==> config.mk <==
export PLATFORM = ihp-sg13g2
export DESIGN_NAME = regfile_wb_arbiter
export DESIGN_NICKNAME = d
export VERILOG_FILES = /design/src/rtl/regfile_wb_arbiter_pkg.sv /design/src/rtl/regfile_wb_arbiter_rr_arbiter.sv /design/src/rtl/regfile_wb_arbiter.sv
export SDC_FILE = /design/constraint.sdc
export NUM_CORES = 1
export LEC_CHECK = 0
export BUFFER_PORTS_ARGS = -buffer_cell sg13g2_buf_2
export CORE_ASPECT_RATIO = 0.7
export CORE_MARGIN = 18
export CORE_UTILIZATION = 45
export DETAILED_ROUTE_END_ITERATION = 6
export GPL_TIMING_DRIVEN = 0
export MAX_ROUTING_LAYER = Metal4
export PLACE_DENSITY = 0.87
export SYNTH_ARGS = -nofsm -noshare
export SYNTH_HDL_FRONTEND = slang
export SYNTH_HIERARCHICAL = 1
export SYNTH_SLANG_ARGS = --single-unit
==> constraint.sdc <==
create_clock -name clk -period 1.5 [get_ports clk]
set_input_delay 0.15 -clock clk [delete_from_list [all_inputs] [get_ports clk]]
set_output_delay 0.15 -clock clk [all_outputs]
set_load 0.01 [all_outputs]
==> src/rtl/regfile_wb_arbiter_pkg.sv <==
// Shared widths, the hard-wired zero register and the round-robin pointer step
// used by the register-file writeback arbiter.
package mips_wb_pkg;

    localparam int REG_ADDR_W = 5;
    localparam int DATA_W     = 32;
    localparam logic [REG_ADDR_W-1:0] REG_ZERO = 5'd0;

    function automatic int rr_next(input int ptr, input int n);
        return (ptr + 1 >= n) ? 0 : ptr + 1;
    endfunction

endpackage

==> src/rtl/regfile_wb_arbiter_rr_arbiter.sv <==
// Combinational round-robin arbiter: searches upward from ptr with wrap-around
// and returns a one-hot grant plus its binary index.
module rr_arbiter #(
    parameter int NREQ  = 2,
    parameter int PTR_W = (NREQ > 1) ? $clog2(NREQ) : 1
) (
    input  logic [NREQ-1:0]  req,
    input  logic [PTR_W-1:0] ptr,
    input  logic             enable,
    output logic [NREQ-1:0]  grant,
    output logic [PTR_W-1:0] grant_idx,
    output logic             grant_valid
);
    import mips_wb_pkg::*;

    always_comb begin
        int idx;
        grant       = '0;
        grant_idx   = '0;
        grant_valid = 1'b0;
        idx         = 0;
        if (enable) begin
            for (int k = 0; k < NREQ; k++) begin
                idx = int'(ptr) + k;
                if (idx >= NREQ) idx = idx - NREQ;
                if (!grant_valid && req[idx]) begin
                    grant[idx]  = 1'b1;
                    grant_idx   = PTR_W'(idx);
                    grant_valid = 1'b1;
                end
            end
        end
    end

endmodule

==> src/rtl/regfile_wb_arbiter.sv <==
// Round-robin share of the register-file write port with a registered WE3/A3/WD3.
// Optional WB-stage forwarding from the output register: REGFILE_WB_FWD_EN.
module regfile_wb_arbiter #(
    parameter int NREQ   = 2,
    parameter int DATA_W = mips_wb_pkg::DATA_W,
    parameter int ADDR_W = mips_wb_pkg::REG_ADDR_W
) (
    input  logic                     clk,
    input  logic                     rst,
    input  logic [NREQ-1:0]          req_valid,
    input  logic [NREQ*ADDR_W-1:0]   req_addr,
    input  logic [NREQ*DATA_W-1:0]   req_data,
    output logic [NREQ-1:0]          req_ready,
    input  logic                     wb_stall,
    output logic                     WE3,
    output logic [ADDR_W-1:0]        A3,
    output logic [DATA_W-1:0]        WD3,
    input  logic [ADDR_W-1:0]        rd_addr1,
    input  logic [ADDR_W-1:0]        rd_addr2,
    output logic                     fwd_hit1,
    output logic                     fwd_hit2,
    output logic [DATA_W-1:0]        fwd_data1,
    output logic [DATA_W-1:0]        fwd_data2
);
    import mips_wb_pkg::*;

    localparam int PTR_W = (NREQ > 1) ? $clog2(NREQ) : 1;
    localparam logic [ADDR_W-1:0] ZERO_ADDR = ADDR_W'(REG_ZERO);

    logic [PTR_W-1:0]  rr_ptr_q, rr_ptr_d;
    logic              we3_q, we3_d;
    logic [ADDR_W-1:0] a3_q, a3_d;
    logic [DATA_W-1:0] wd3_q, wd3_d;

    logic [NREQ-1:0]   grant;
    logic [PTR_W-1:0]  gnt_idx;
    logic              handshake;
    logic [ADDR_W-1:0] sel_addr;
    logic [DATA_W-1:0] sel_data;

    // Reset also masks grants so no requester sees a handshake that cannot land.
    rr_arbiter #(.NREQ(NREQ), .PTR_W(PTR_W)) u_rr_arbiter (
        .req         (req_valid),
        .ptr         (rr_ptr_q),
        .enable      (~wb_stall & ~rst),
        .grant       (grant),
        .grant_idx   (gnt_idx),
        .grant_valid (handshake)
    );

    assign req_ready = grant;
    assign sel_addr  = req_addr[int'(gnt_idx)*ADDR_W +: ADDR_W];
    assign sel_data  = req_data[int'(gnt_idx)*DATA_W +: DATA_W];

    always_comb begin
        rr_ptr_d = rr_ptr_q;
        we3_d    = 1'b0;
        a3_d     = a3_q;
        wd3_d    = wd3_q;
        if (handshake) begin
            rr_ptr_d = PTR_W'(rr_next(int'(gnt_idx), NREQ));
            // A $0 destination still consumes the grant but never strobes the file.
            we3_d    = (sel_addr != ZERO_ADDR);
            a3_d     = sel_addr;
            wd3_d    = sel_data;
        end
    end

    always_ff @(posedge clk or posedge rst) begin
        if (rst) begin
            rr_ptr_q <= '0;
            we3_q    <= 1'b0;
            a3_q     <= '0;
            wd3_q    <= '0;
        end else begin
            rr_ptr_q <= rr_ptr_d;
            we3_q    <= we3_d;
            a3_q     <= a3_d;
            wd3_q    <= wd3_d;
        end
    end

    assign WE3 = we3_q;
    assign A3  = a3_q;
    assign WD3 = wd3_q;

`ifdef REGFILE_WB_FWD_EN
    assign fwd_hit1  = we3_q & (a3_q == rd_addr1) & (a3_q != ZERO_ADDR);
    assign fwd_hit2  = we3_q & (a3_q == rd_addr2) & (a3_q != ZERO_ADDR);
    assign fwd_data1 = wd3_q;
    assign fwd_data2 = wd3_q;
`else
    logic unused_rd_addr;
    assign unused_rd_addr = ^{rd_addr1, rd_addr2};
    assign fwd_hit1  = 1'b0;
    assign fwd_hit2  = 1'b0;
    assign fwd_data1 = '0;
    assign fwd_data2 = '0;
`endif

endmodule

### Word-level counts from Yosys, hierarchy flattened

Cells that the tools add are included.

* flip-flop bits (word level): 39
* input bits: 89
* logic and storage cells: 54

* multiplexer cells: 27
* reductions and logical operators: 5
* $mul: 1
* bitwise gates (word level): 4
* add/sub/neg operators: 4
* magnitude comparators: 7
* shift-type cells: 2

Operators with widths (count)
* 2-to-1 mux 32 bit: 4
* greater-or-equal comparator 32 x 1 -> 1 bit (second input constant): 2
* < comparator 32 x 3 -> 1 bit (second input constant): 2
* variable part select 64 x 7 -> 32 bit: 1
* greater-or-equal comparator 32 x 3 -> 1 bit (second input constant): 1
* subtractor 32 x 3 -> 32 bit (second input constant): 1
* 2-to-1 mux 1 bit: 17
* variable part select 10 x 5 -> 5 bit: 1
* 2-to-1 mux 2 bit: 4
* nonzero test 5 bit: 1
* adder 1 x 1 -> 2 bit (second input constant): 2
* multiplier 1 x 3 -> 4 bit (second input constant): 1
* logical AND 1 bit: 3
* subtractor 1 x 2 -> 3 bit (second input constant): 1
* demux 1 bit (select 1 bit): 2
* greater-or-equal comparator 1 x 2 -> 1 bit (second input constant): 1
* greater-or-equal comparator 2 bit (second input constant): 1
* inverter 1 bit: 2
* OR 2 bit: 1
* bitwise AND 1 bit: 1
* logical NOT 1 bit: 1

### Depth between registers and ports, before layout

Gate-level depths: netlist of the first run.

* word-level depth: 16
* gate-level depth with buffers: 9

### By module

Netlist of the first run, hierarchy kept.

Modules (own cells, without submodules)
* regfile_wb_arbiter: times used 1, cells each 284, area an instance 4058.8 µm²
* rr_arbiter: times used 1, cells each 8, area an instance 59.9 µm²

### Worst setup path before layout of the first run

Ideal clock, no wire load.

* path kind: in2reg
* start point: in wb_stall
* end point: reg a3_q[2], in the netlist A3[2]
* cell stages on the path: 9
* setup time: 128 ps
* arrival time: 827 ps
* slack: 544 ps
* cell sequence: nor2_1 nand2_1 a21oi_1 buf_8 inv_4 buf_8 buf_8 a21oi_1 a21oi_1

* cells in the longest elaborated chain, start to end: 5
* elaborated cells between the ends (all ways): 6
* classes of those cells: mul (1); shift (1); mux (2); bitwise (2)

Ends and longest elaborated chain
* from (decl): line regfile_wb_arbiter.sv:14 `input logic wb_stall,`
* inverter 1 bit: line regfile_wb_arbiter.sv:45 `.enable (~wb_stall & ~rst),`
* bitwise AND 1 bit: line regfile_wb_arbiter.sv:45
* 2-to-1 mux 1 bit: line regfile_wb_arbiter_rr_arbiter.sv:22 `if (enable) begin`
* via gnt_idx: line regfile_wb_arbiter.sv:36 `logic [PTR_W-1:0] gnt_idx;`
* multiplier 1 x 3 -> 4 bit: line regfile_wb_arbiter.sv:52 `assign sel_addr = req_addr[int'(gnt_idx)*ADDR_W +: ADDR_W];`
* variable part select 10 x 5 -> 5 bit: line regfile_wb_arbiter.sv:52
* to (signal assigned): line regfile_wb_arbiter.sv:73 `a3_q <= '0;`
* to (signal assigned): line regfile_wb_arbiter.sv:78 `a3_q <= a3_d;`
* to (decl): line regfile_wb_arbiter.sv:32 `logic [ADDR_W-1:0] a3_q, a3_d;`

The timed path passes the listed nets, and every way through them passes these cells.
A chain may end at the register's enable or synchronous reset.

### Worst setup path in the final report of the first run

* start point: reg rr_ptr_q
* end point: reg wd3_q[1], in the netlist WD3[1]

* cells in the longest elaborated chain, start to end: 13
* elaborated cells between the ends (all ways): 25
* classes of those cells: add/sub (3); order compare (2); shift (1); mux (17); reduce/logical (2)

Ends and longest elaborated chain
* from (decl): line regfile_wb_arbiter.sv:30 `logic [PTR_W-1:0] rr_ptr_q, rr_ptr_d;`
* from (signal assigned): line regfile_wb_arbiter.sv:76 `rr_ptr_q <= rr_ptr_d;`
* branches (longest 10 deep; another with subtractor 32 x 3 -> 32 bit)
* 2-to-1 mux 1 bit (*): line regfile_wb_arbiter_rr_arbiter.sv:26 `if (!grant_valid && req[idx]) begin`
* 2-to-1 mux 1 bit (*): line regfile_wb_arbiter_rr_arbiter.sv:22
* via gnt_idx: line regfile_wb_arbiter.sv:36
* variable part select 64 x 7 -> 32 bit (*): line regfile_wb_arbiter.sv:53 `assign sel_data = req_data[int'(gnt_idx)*DATA_W +: DATA_W];`
* to (signal assigned): line regfile_wb_arbiter.sv:79 `wd3_q <= wd3_d;`
* to (decl): line regfile_wb_arbiter.sv:33 `logic [DATA_W-1:0] wd3_q, wd3_d;`

Mark *: on every way through the listed nets, which the timed path passes. The select of a mux whose other input is x is not followed.

==> results.json, run 1 <==
{
  "ys_types": 20,
  "grt_use_total_pct": 13.1,
  "initial_core_util_pct": 47.9,
  "numCtsBuffers": 9,
  "rsz0062_at_grt": "no",
  "syn_avg_cell_area_um2": 14.1,
  "yosysSeqAreaShare_pct": 46.4,
  "antenna_found_initial": 0,
  "finalSetupViolCount": 0,
  "yosys_register_bits": 39,
  "clock_path_buffers": 2,
  "firstDrtPassIters": 4,
  "final_common_cell": "buf_2",
  "place_hpwl_um": 10800,
  "max_freq_mhz": 850,
  "metal3WireLength_um": 5280,
  "cp.arrival_ps": 1280,
  "worst_setup_path_end_kind": "flip-flop",
  "area_growth_pct": 44.6,
  "wl_metal2_um": 6910,
  "cts.clk_slew.worst_paths_ps": 40,
  "antenna-diode-count": 0,
  "cp_max_fo": 8,
  "final_nets": 597,
  "cts_hold_buffers": 0,
  "htreeDepth": 3,
  "postRouteWirelength_um": 12300,
  "drive_above_1_share_pct": 28.0,
  "portBuffers": 118,
  "drtIter0Drc": 77,
  "grt_max_degree": 9,
  "post_cts_resized": 0,
  "grt.overflow.total": 0,
  "num_vias": 2340,
  "wl_metal4_um": 145,
  "grt_first_pass_wirelength_um": 18200,
  "relSlewSlack_pct": 90.7,
  "viasPerCell": 4.62,
  "power_w": 0.00260,
  "clock_latency_ps": 230,
  "globalplace.congestion": 0.711,
  "drtAntennaViolNets": 0,
  "holdWs_ps": 139,
  "required_ps": 1600,
  "drv_fanout": 0,
  "core_area_um2": 8600,
  "wl_per_cell_um": 24.3,
  "dp.cells": 497,
  "cts_setup_buffers": 0,
  "min_period_over_period_pct": 78.4,
  "taps": 0,
  "die_x_um": 150,
  "peakVddDrop_v": 0.00404,
  "ys_warn_count": 4,
  "p_per_area_nw_per_um2": 437,
  "hold_viol_final": 0,
  "worst_pin_slew_ps": 234,
  "period_needed_ps": 1180,
  "hp-class": "primary input to flip-flop",
  "path_class": "flip-flop to flip-flop",
  "netlist_area_um2": 4120,
  "fin_skew_ps": 2.90,
  "maxCapViolCount": 0,
  "fin_cells": 507,
  "ioPinCount": 195,
  "drv_slew": 0,
  "std_cell_rows": 20,
  "root_buffer": "buf_4",
  "synth_cells": 292,
  "grt_pass1_vias": 2458,
  "p_leak_nw": 200,
  "critPathLaunchType": "flip-flop",
  "tns_ps": 0,
  "status": "completed",
  "layout_common_cells": "124 x buf_2, 94 x buf_1, 76 x a21oi_1",
  "drcViolationCount": 0,
  "die_y_um": 116,
  "die-area_um2": 17400,
  "clock_sinks": 39,
  "cts_tree": "done"
}
## through the flow
step / setup WS (ps) / area, um^2 / utilization [%]
2_1_floorplan: 463 / 4590 / -
3_3_place_gp: 125 / 5660 / 65.8
3_5_place_dp: 165 / 5820 / 67.7
4_1_cts: 330 / 5960 / 69.3
5_1_grt: 209 / 5960 / 69.3
6_report: 323 / 5960 / 69.3
## Yosys cell counts (all sizes together)
cell type  number  area [um^2]
a21o            2         25.4
a21oi          77          704
and2           37          336
buf            84          731
dfrbpq         39         1910
inv             5         32.7
mux2            1         18.1
nand2           2         14.5
nor2           40          290
nor2b           1         9.07
nor3            1         9.07
nor4            1         21.8
o21ai           1         9.07
tielo           1         7.26
## where the power goes
part	switching (W)	internal, W
combinational	0.000282	0.000249
clock	0.000228	0.000222
sequential	0.0000525	0.00157
total	0.000563	0.00204
## registers in the layout, summed over array words and instances (netlist names)
name / flops
rr_ptr_q: 1
WD3: 32
WE3: 1
A3: 5
## per-layer routing
metal   part of all wire [%]  GRT usage, %  vias up
Metal1                     -             -     1282
Metal2                    56          24.8     1026
Metal3                    43          14.1       32
Metal4                   1.2         0.153        0
Metal5                     0             -        -
## worst max-delay path, stage by stage, from the launching register on
cell,delay [ps]
dfrbpq_1,200
inv_1,40
a21oi_1,160
buf_8,140
inv_4,30
buf_8,70
buf_8,70
buf_1,150
a21oi_1,110
a21oi_1,80
## path summary, 6_finish.rpt
path                                 startpoint             endpoint  slack (ps)  cells after the start
min                                 req_data[0]   WD3[0]$_DFFE_PP0P_         140                      3
min reg2reg                   A3[4]$_DFFE_PP0P_    A3[4]$_DFFE_PP0P_         300                      2
max reg2reg                rr_ptr_q$_DFFE_PP0P_   WD3[1]$_DFFE_PP0P_         320                      9
max in group asynchronous                   rst  WD3[26]$_DFFE_PP0P_         630                      5
min in group asynchronous                   rst  WD3[23]$_DFFE_PP0P_         320                      3
max                        rr_ptr_q$_DFFE_PP0P_   WD3[1]$_DFFE_PP0P_         320                      9
## final cells by class
type	instances	area, um^2
multi-input cells	163	1440
plain buffers	84	731
tie cells	66	479
fillers	458	2640
clock buffers	9	131
flip-flops and latches	39	1910
inverters	5	32.7
repair buffers	140	1230
clock inverters	1	5.44
## cells by family after synthesis
kind of cell	synth area share, %
other cells	0.176
simple gates	16.5
compound gates	17.9
buf+inv	18.5
flops	46.4
mux	0.441
Note: power is estimated with default switching activity, not from simulation.
==> run 2: changes to the inputs <==
--- a/config.mk
+++ b/config.mk
@@ -8,11 +8,11 @@
 export BUFFER_PORTS_ARGS = -buffer_cell sg13g2_buf_2
 export CORE_ASPECT_RATIO = 0.7
 export CORE_MARGIN = 18
-export CORE_UTILIZATION = 45
+export CORE_UTILIZATION = 42
 export DETAILED_ROUTE_END_ITERATION = 6
 export GPL_TIMING_DRIVEN = 0
 export MAX_ROUTING_LAYER = Metal4
-export PLACE_DENSITY = 0.87
+export PLACE_DENSITY = 0.81
 export SYNTH_ARGS = -nofsm -noshare
 export SYNTH_HDL_FRONTEND = slang
 export SYNTH_HIERARCHICAL = 1
==> constraint.sdc (replaced) <==
create_clock -name clk -period 1.2 [get_ports clk]
set_input_delay 0.12 -clock clk [delete_from_list [all_inputs] [get_ports clk]]
set_output_delay 0.12 -clock clk [all_outputs]
set_load 0.01 [all_outputs]
==> run 2 against run 1 <==
Compared with the run above:
- cell area grew 0.85%
- critical path depth unchanged
- utilization shrank 5.2 points
- critical path type unchanged
- largest power group unchanged
==> results.json, run 2 (same netlist as run 1, synthesis figures left out) <==
{
  "grtUsagemetal3_pct": 14.8,
  "finalSetupViolCount": 0,
  "grt_use_total_pct": 12.7,
  "wl_per_cell_um": 24.6,
  "firstDrtPassIters": 4,
  "maxCapViolCount": 0,
  "hold_start": "req_data[0]",
  "status": "completed",
  "std_cell_rows": 21,
  "die_x_um": 154,
  "path_delay_family": "buffers and inverters",
  "cp.arrival_ps": 1220,
  "p_per_area_nw_per_um2": 544,
  "grt_pass1_vias": 2536,
  "root_buffer": "buf_4",
  "crit_top_cell": "a21oi_1",
  "peakVddDrop_v": 0.00790,
  "multi_input_area_um2": 1450,
  "grt_use_metal4_pct": 0,
  "numCtsBuffers": 9,
  "p_leak_nw": 248,
  "viasPerCell": 4.62,
  "core_area_um2": 9370,
  "fillerInstances": 502,
  "final_nets": 598,
  "die-area_um2": 18300,
  "largest_reg_flops": 32,
  "fin_util_pct": 64.1,
  "drcViolationCount": 0,
  "hold_viol_final": 0,
  "use_metal2_pct": 22.6,
  "ioPinCount": 195,
  "clock_path_buffers": 2,
  "drive_above_1_share_pct": 29.7,
  "relSlewSlack_pct": 89.9,
  "area_growth_pct": 45.9,
  "postRouteWirelength_um": 12500,
  "final_common_cell": "buf_2",
  "taps": 0,
  "drtAntennaViolNets": 0,
  "worst_setup_path_end_kind": "flip-flop",
  "design_area_um2": 6010,
  "fin_skew_ps": 4.45,
  "cts_tree": "done",
  "hp-class": "primary input to flip-flop",
  "globalplace.congestion": 0.710,
  "cts.clk_slew.worst_paths_ps": 40,
  "crit-reg2reg-launch": "rr_ptr_q$_DFFE_PP0P_",
  "cp_max_fo": 8,
  "drtIter0Drc": 115,
  "initial_core_util_pct": 43.9,
  "antenna-diode-count": 0,
  "path_class": "flip-flop to flip-flop",
  "die_y_um": 119,
  "critical_path.max_stage_delay_ps": 200,
  "critPathSlowestCell": "dfrbpq_2",
  "drv_slew": 0,
  "antenna_found_initial": 0,
  "portBuffers": 118,
  "crit_chain": "inv_1 -> a21oi_2 -> buf_8 -> buf_1 -> buf_4 -> buf_2 -> and2_1 -> a21oi_1 -> a21oi_1",
  "max_freq_mhz": 884,
  "period_needed_ps": 1130,
  "required_ps": 1290,
  "busiest_layer": "Metal2",
  "worst_pin_slew_ps": 253,
  "layout_common_cells": "126 x buf_2, 90 x buf_1, 73 x a21oi_1",
  "clock_latency_ps": 220,
  "placed_area_um2": 5820,
  "crit_start": "rr_ptr_q$_DFFE_PP0P_",
  "clock_sinks": 39,
  "crit_buf_inv": 5,
  "critPathLaunchType": "flip-flop",
  "place_hpwl_um": 10900,
  "grt.overflow.total": 0,
  "grt_first_pass_wirelength_um": 18300,
  "regArea_um2": 1910,
  "htreeDepth": 3,
  "num_vias": 2349,
  "min_period_over_period_pct": 94.3,
  "cts_hold_buffers": 0,
  "drv_fanout": 0,
  "grt_max_degree": 9
}
-- run 2: final timing paths --
path	end	slack, ps	cells past startpoint
worst min register to register	WD3[16]$_DFFE_PP0P_	300	2
worst min-delay path	WD3[0]$_DFFE_PP0P_	110	3
worst max-delay path	WD3[11]$_DFFE_PP0P_	70	9
max in group asynchronous	WD3[1]$_DFFE_PP0P_	460	4
min in group asynchronous	WD3[8]$_DFFE_PP0P_	190	2
worst max register to register	WD3[11]$_DFFE_PP0P_	70	9
-- run 2: layout make-up --
class / count / share of cell area [%]
Buffer: 84 / 12.2
Clock buffer: 9 / 2.17
Clock inverter: 1 / 0.0906
Inverter: 5 / 0.544
Multi-Input combinational cell: 163 / 24.2
Sequential cell: 39 / 31.8
Tie cell: 66 / 7.97
Timing Repair Buffer: 141 / 21.0
-- run 2: per-stage QoR --
step	TNS (ps)	power, W	std cells	hold WS [ps]	setup WS [ps]
after floorplan	0	0.00236	357	269	193
after global placement	-4850	0.00266	475	283	-132
after detailed placement	-6540	0.00270	497	289	-301
after CTS	0	0.00327	507	96.9	45.2
after global routing	-24.6	0.00342	508	95.8	-11.0
final	0	0.00327	508	108	68.6
-- run 2: worst reg2reg max path, stage by stage (launching register included) --
cell and delay (ps):
dfrbpq_2 200, inv_1 40, a21oi_2 100, buf_8 110
buf_1 70, buf_4 90, buf_2 140, and2_1 110
a21oi_1 40, a21oi_1 100
-- run 2: what timing repair did --
item	CTS	global route
setup buffers	0	1
setup endpoints to repair	17	24
gates resized for setup	5	7
-- run 2: report_power, final --
group | switching, W | total (W) | internal (W)
combinational | 0.000354 | 0.000669 | 0.000316
clock | 0.000288 | 0.000565 | 0.000277
sequential | 0.0000695 | 0.00203 | 0.00196
total | 0.000711 | 0.00327 | 0.00256
-- run 2: per-layer routing --
layer,vias to the layer above,wire [um]
Metal1,1282,-
Metal4,0,251
Metal5,-,0
Metal2,1018,6690
Metal3,49,5570
==> run 3: changes to the inputs <==
--- a/config.mk
+++ b/config.mk
@@ -6,13 +6,14 @@
 export NUM_CORES = 1
 export LEC_CHECK = 0
 export BUFFER_PORTS_ARGS = -buffer_cell sg13g2_buf_2
+export CELL_PAD_IN_SITES_DETAIL_PLACEMENT = 1
+export CELL_PAD_IN_SITES_GLOBAL_PLACEMENT = 1
 export CORE_ASPECT_RATIO = 0.7
 export CORE_MARGIN = 18
-export CORE_UTILIZATION = 42
+export CORE_UTILIZATION = 30
 export DETAILED_ROUTE_END_ITERATION = 6
-export GPL_TIMING_DRIVEN = 0
 export MAX_ROUTING_LAYER = Metal4
-export PLACE_DENSITY = 0.81
+export PLACE_DENSITY_LB_ADDON = 0.1
 export SYNTH_ARGS = -nofsm -noshare
 export SYNTH_HDL_FRONTEND = slang
 export SYNTH_HIERARCHICAL = 1
==> run 3 against run 2 <==
Compared with the run above:
- global-route usage fell by 3.3 points
- worst hold slack improved by 60 ps
- critical endpoint is now WD3[23]$_DFFE_PP0P_
- clock skew fell by 2.7 ps
- highest routed layer is now Metal3
==> results.json, run 3 (same netlist as run 1, synthesis figures left out) <==
{
  "peakVddDrop_v": 0.00654,
  "drtAntennaViolNets": 0,
  "drcViolationCount": 0,
  "portBuffers": 118,
  "wl_per_cell_um": 27.5,
  "min_period_over_period_pct": 86.7,
  "maxCapViolCount": 0,
  "relSlewSlack_pct": 90.9,
  "die_y_um": 134,
  "required_ps": 1240,
  "critPathLaunchType": "flip-flop",
  "fin_util_pct": 41.3,
  "grt_max_degree": 9,
  "path_class": "flip-flop to flip-flop",
  "crit_buf_inv": 3,
  "setup_slack_ps": 159,
  "drv_fanout": 0,
  "holdWs_ps": 169,
  "antenna_found_initial": 0,
  "grt_pass1_vias": 2417,
  "finalSetupViolCount": 0,
  "fin_skew_ps": 1.70,
  "crit-reg2reg-launch": "rr_ptr_q$_DFFE_PP0P_",
  "grt_first_pass_wirelength_um": 17300,
  "critPathSlowestCell": "dfrbpq_1",
  "period_needed_ps": 1040,
  "largest_reg_flops": 32,
  "htreeDepth": 3,
  "initial_core_util_pct": 31.2,
  "numCtsBuffers": 9,
  "rsz0062_at_grt": "no",
  "cp_max_fo": 8,
  "hp-class": "primary input to flip-flop",
  "path_delay_family": "buffers and inverters",
  "power_switching_w": 0.000754,
  "p_sw_share_pct": 21.3,
  "drv_slew": 0,
  "comb_power_share_pct": 17.0,
  "final_nets": 525,
  "cts_tree": "done",
  "clockPowerShare_pct": 25.6,
  "p_leak_nw": 473,
  "taps": 0,
  "die_x_um": 176,
  "power_frac_seq_pct": 57.4,
  "crit_chain": "inv_1 -> a21oi_1 -> buf_2 -> buf_1 -> and2_1 -> a21oi_1 -> a21oi_1",
  "drive_above_1_share_pct": 32.6,
  "std_cell_rows": 25,
  "globalplace.congestion": 0.690,
  "tns_ps": 0,
  "postRouteWirelength_um": 12000,
  "p_int_w": 0.00279,
  "worst_pin_slew_ps": 227,
  "num_vias": 2026,
  "ioPinCount": 195,
  "critical_path.max_stage_delay_ps": 200,
  "hold_viol_final": 0,
  "pre_cts_ws_ps": -5.64,
  "hold_start": "req_data[16]",
  "place_hpwl_um": 10400,
  "die-area_um2": 23600,
  "grt_use_total_pct": 9.42,
  "worst_setup_path_end_kind": "flip-flop",
  "crit_top_cell": "a21oi_1",
  "viasPerCell": 4.66,
  "drtIter0Drc": 73,
  "layout_common_cells": "127 x buf_2, 76 x a21oi_1, 66 x tielo",
  "clock_path_buffers": 2,
  "crit_start": "rr_ptr_q$_DFFE_PP0P_",
  "grt.overflow.total": 0,
  "area_growth_pct": 32.3,
  "power_w": 0.00354,
  "firstDrtPassIters": 4,
  "antenna-diode-count": 0,
  "cts.clk_slew.worst_paths_ps": 30,
  "clock_latency_ps": 170,
  "max_freq_mhz": 961,
  "post_cts_resized": 0,
  "clock_sinks": 39,
  "root_buffer": "buf_8",
  "cts_hold_buffers": 0,
  "p_per_area_nw_per_um2": 650,
  "cts_setup_buffers": 0,
  "cp.arrival_ps": 1080,
  "status": "completed",
  "core_area_um2": 13200,
  "final_common_cell": "buf_2"
}
-- run 3: final timing paths --
path                                       end  slack, ps  cells past startpoint
setup / recovery           WD3[23]$_DFFE_PP0P_        160                      7
setup reg to reg           WD3[23]$_DFFE_PP0P_        160                      7
hold / removal             WD3[16]$_DFFE_PP0P_        170                      3
max in group asynchronous  WD3[19]$_DFFE_PP0P_        570                      4
hold reg to reg              A3[3]$_DFFE_PP0P_        290                      2
min in group asynchronous   WD3[1]$_DFFE_PP0P_        330                      2
-- run 3: cell type report --
type                       instances  area [um^2]
multi-input combinational        163         1440
timing repair buffer             152         1370
fill                            1001         7750
clock buffer                       9          212
inverter                           5         32.7
sequential                        39         1910
clock inverter                     1         5.44
tie                               66          479
-- run 3: power by group through the flow --
stage | Clock, W | Sequential [W] | Combinational (W)
after global routing | 0.000980 | 0.00205 | 0.000683
final | 0.000908 | 0.00203 | 0.000603
after floorplan | 0 | 0.00208 | 0.000275
after CTS | 0.000927 | 0.00204 | 0.000608
after detailed placement | 0 | 0.00205 | 0.000607
after global placement | 0 | 0.00204 | 0.000594
-- run 3: worst min-delay path: stages --
cell     delay, ps
buf_2           60
a21oi_1         70
a21oi_1         60
-- run 3: routing by layer --
layer / global-route usage, % / vias to the layer above / wire, um
Metal1: - / 1139 / -
Metal2: 14.9 / 887 / 6100
Metal3: 12.4 / 0 / 5870
Metal4: 0 / 0 / 0
Metal5: - / - / 0
-- run 3: per-stage QoR --
stage / instance area (um^2) / cells
after detailed placement: 5230 / 425
final: 5450 / 435
after global placement: 5230 / 425
after floorplan: 4590 / 357
after CTS: 5450 / 435
after global routing: 5450 / 435
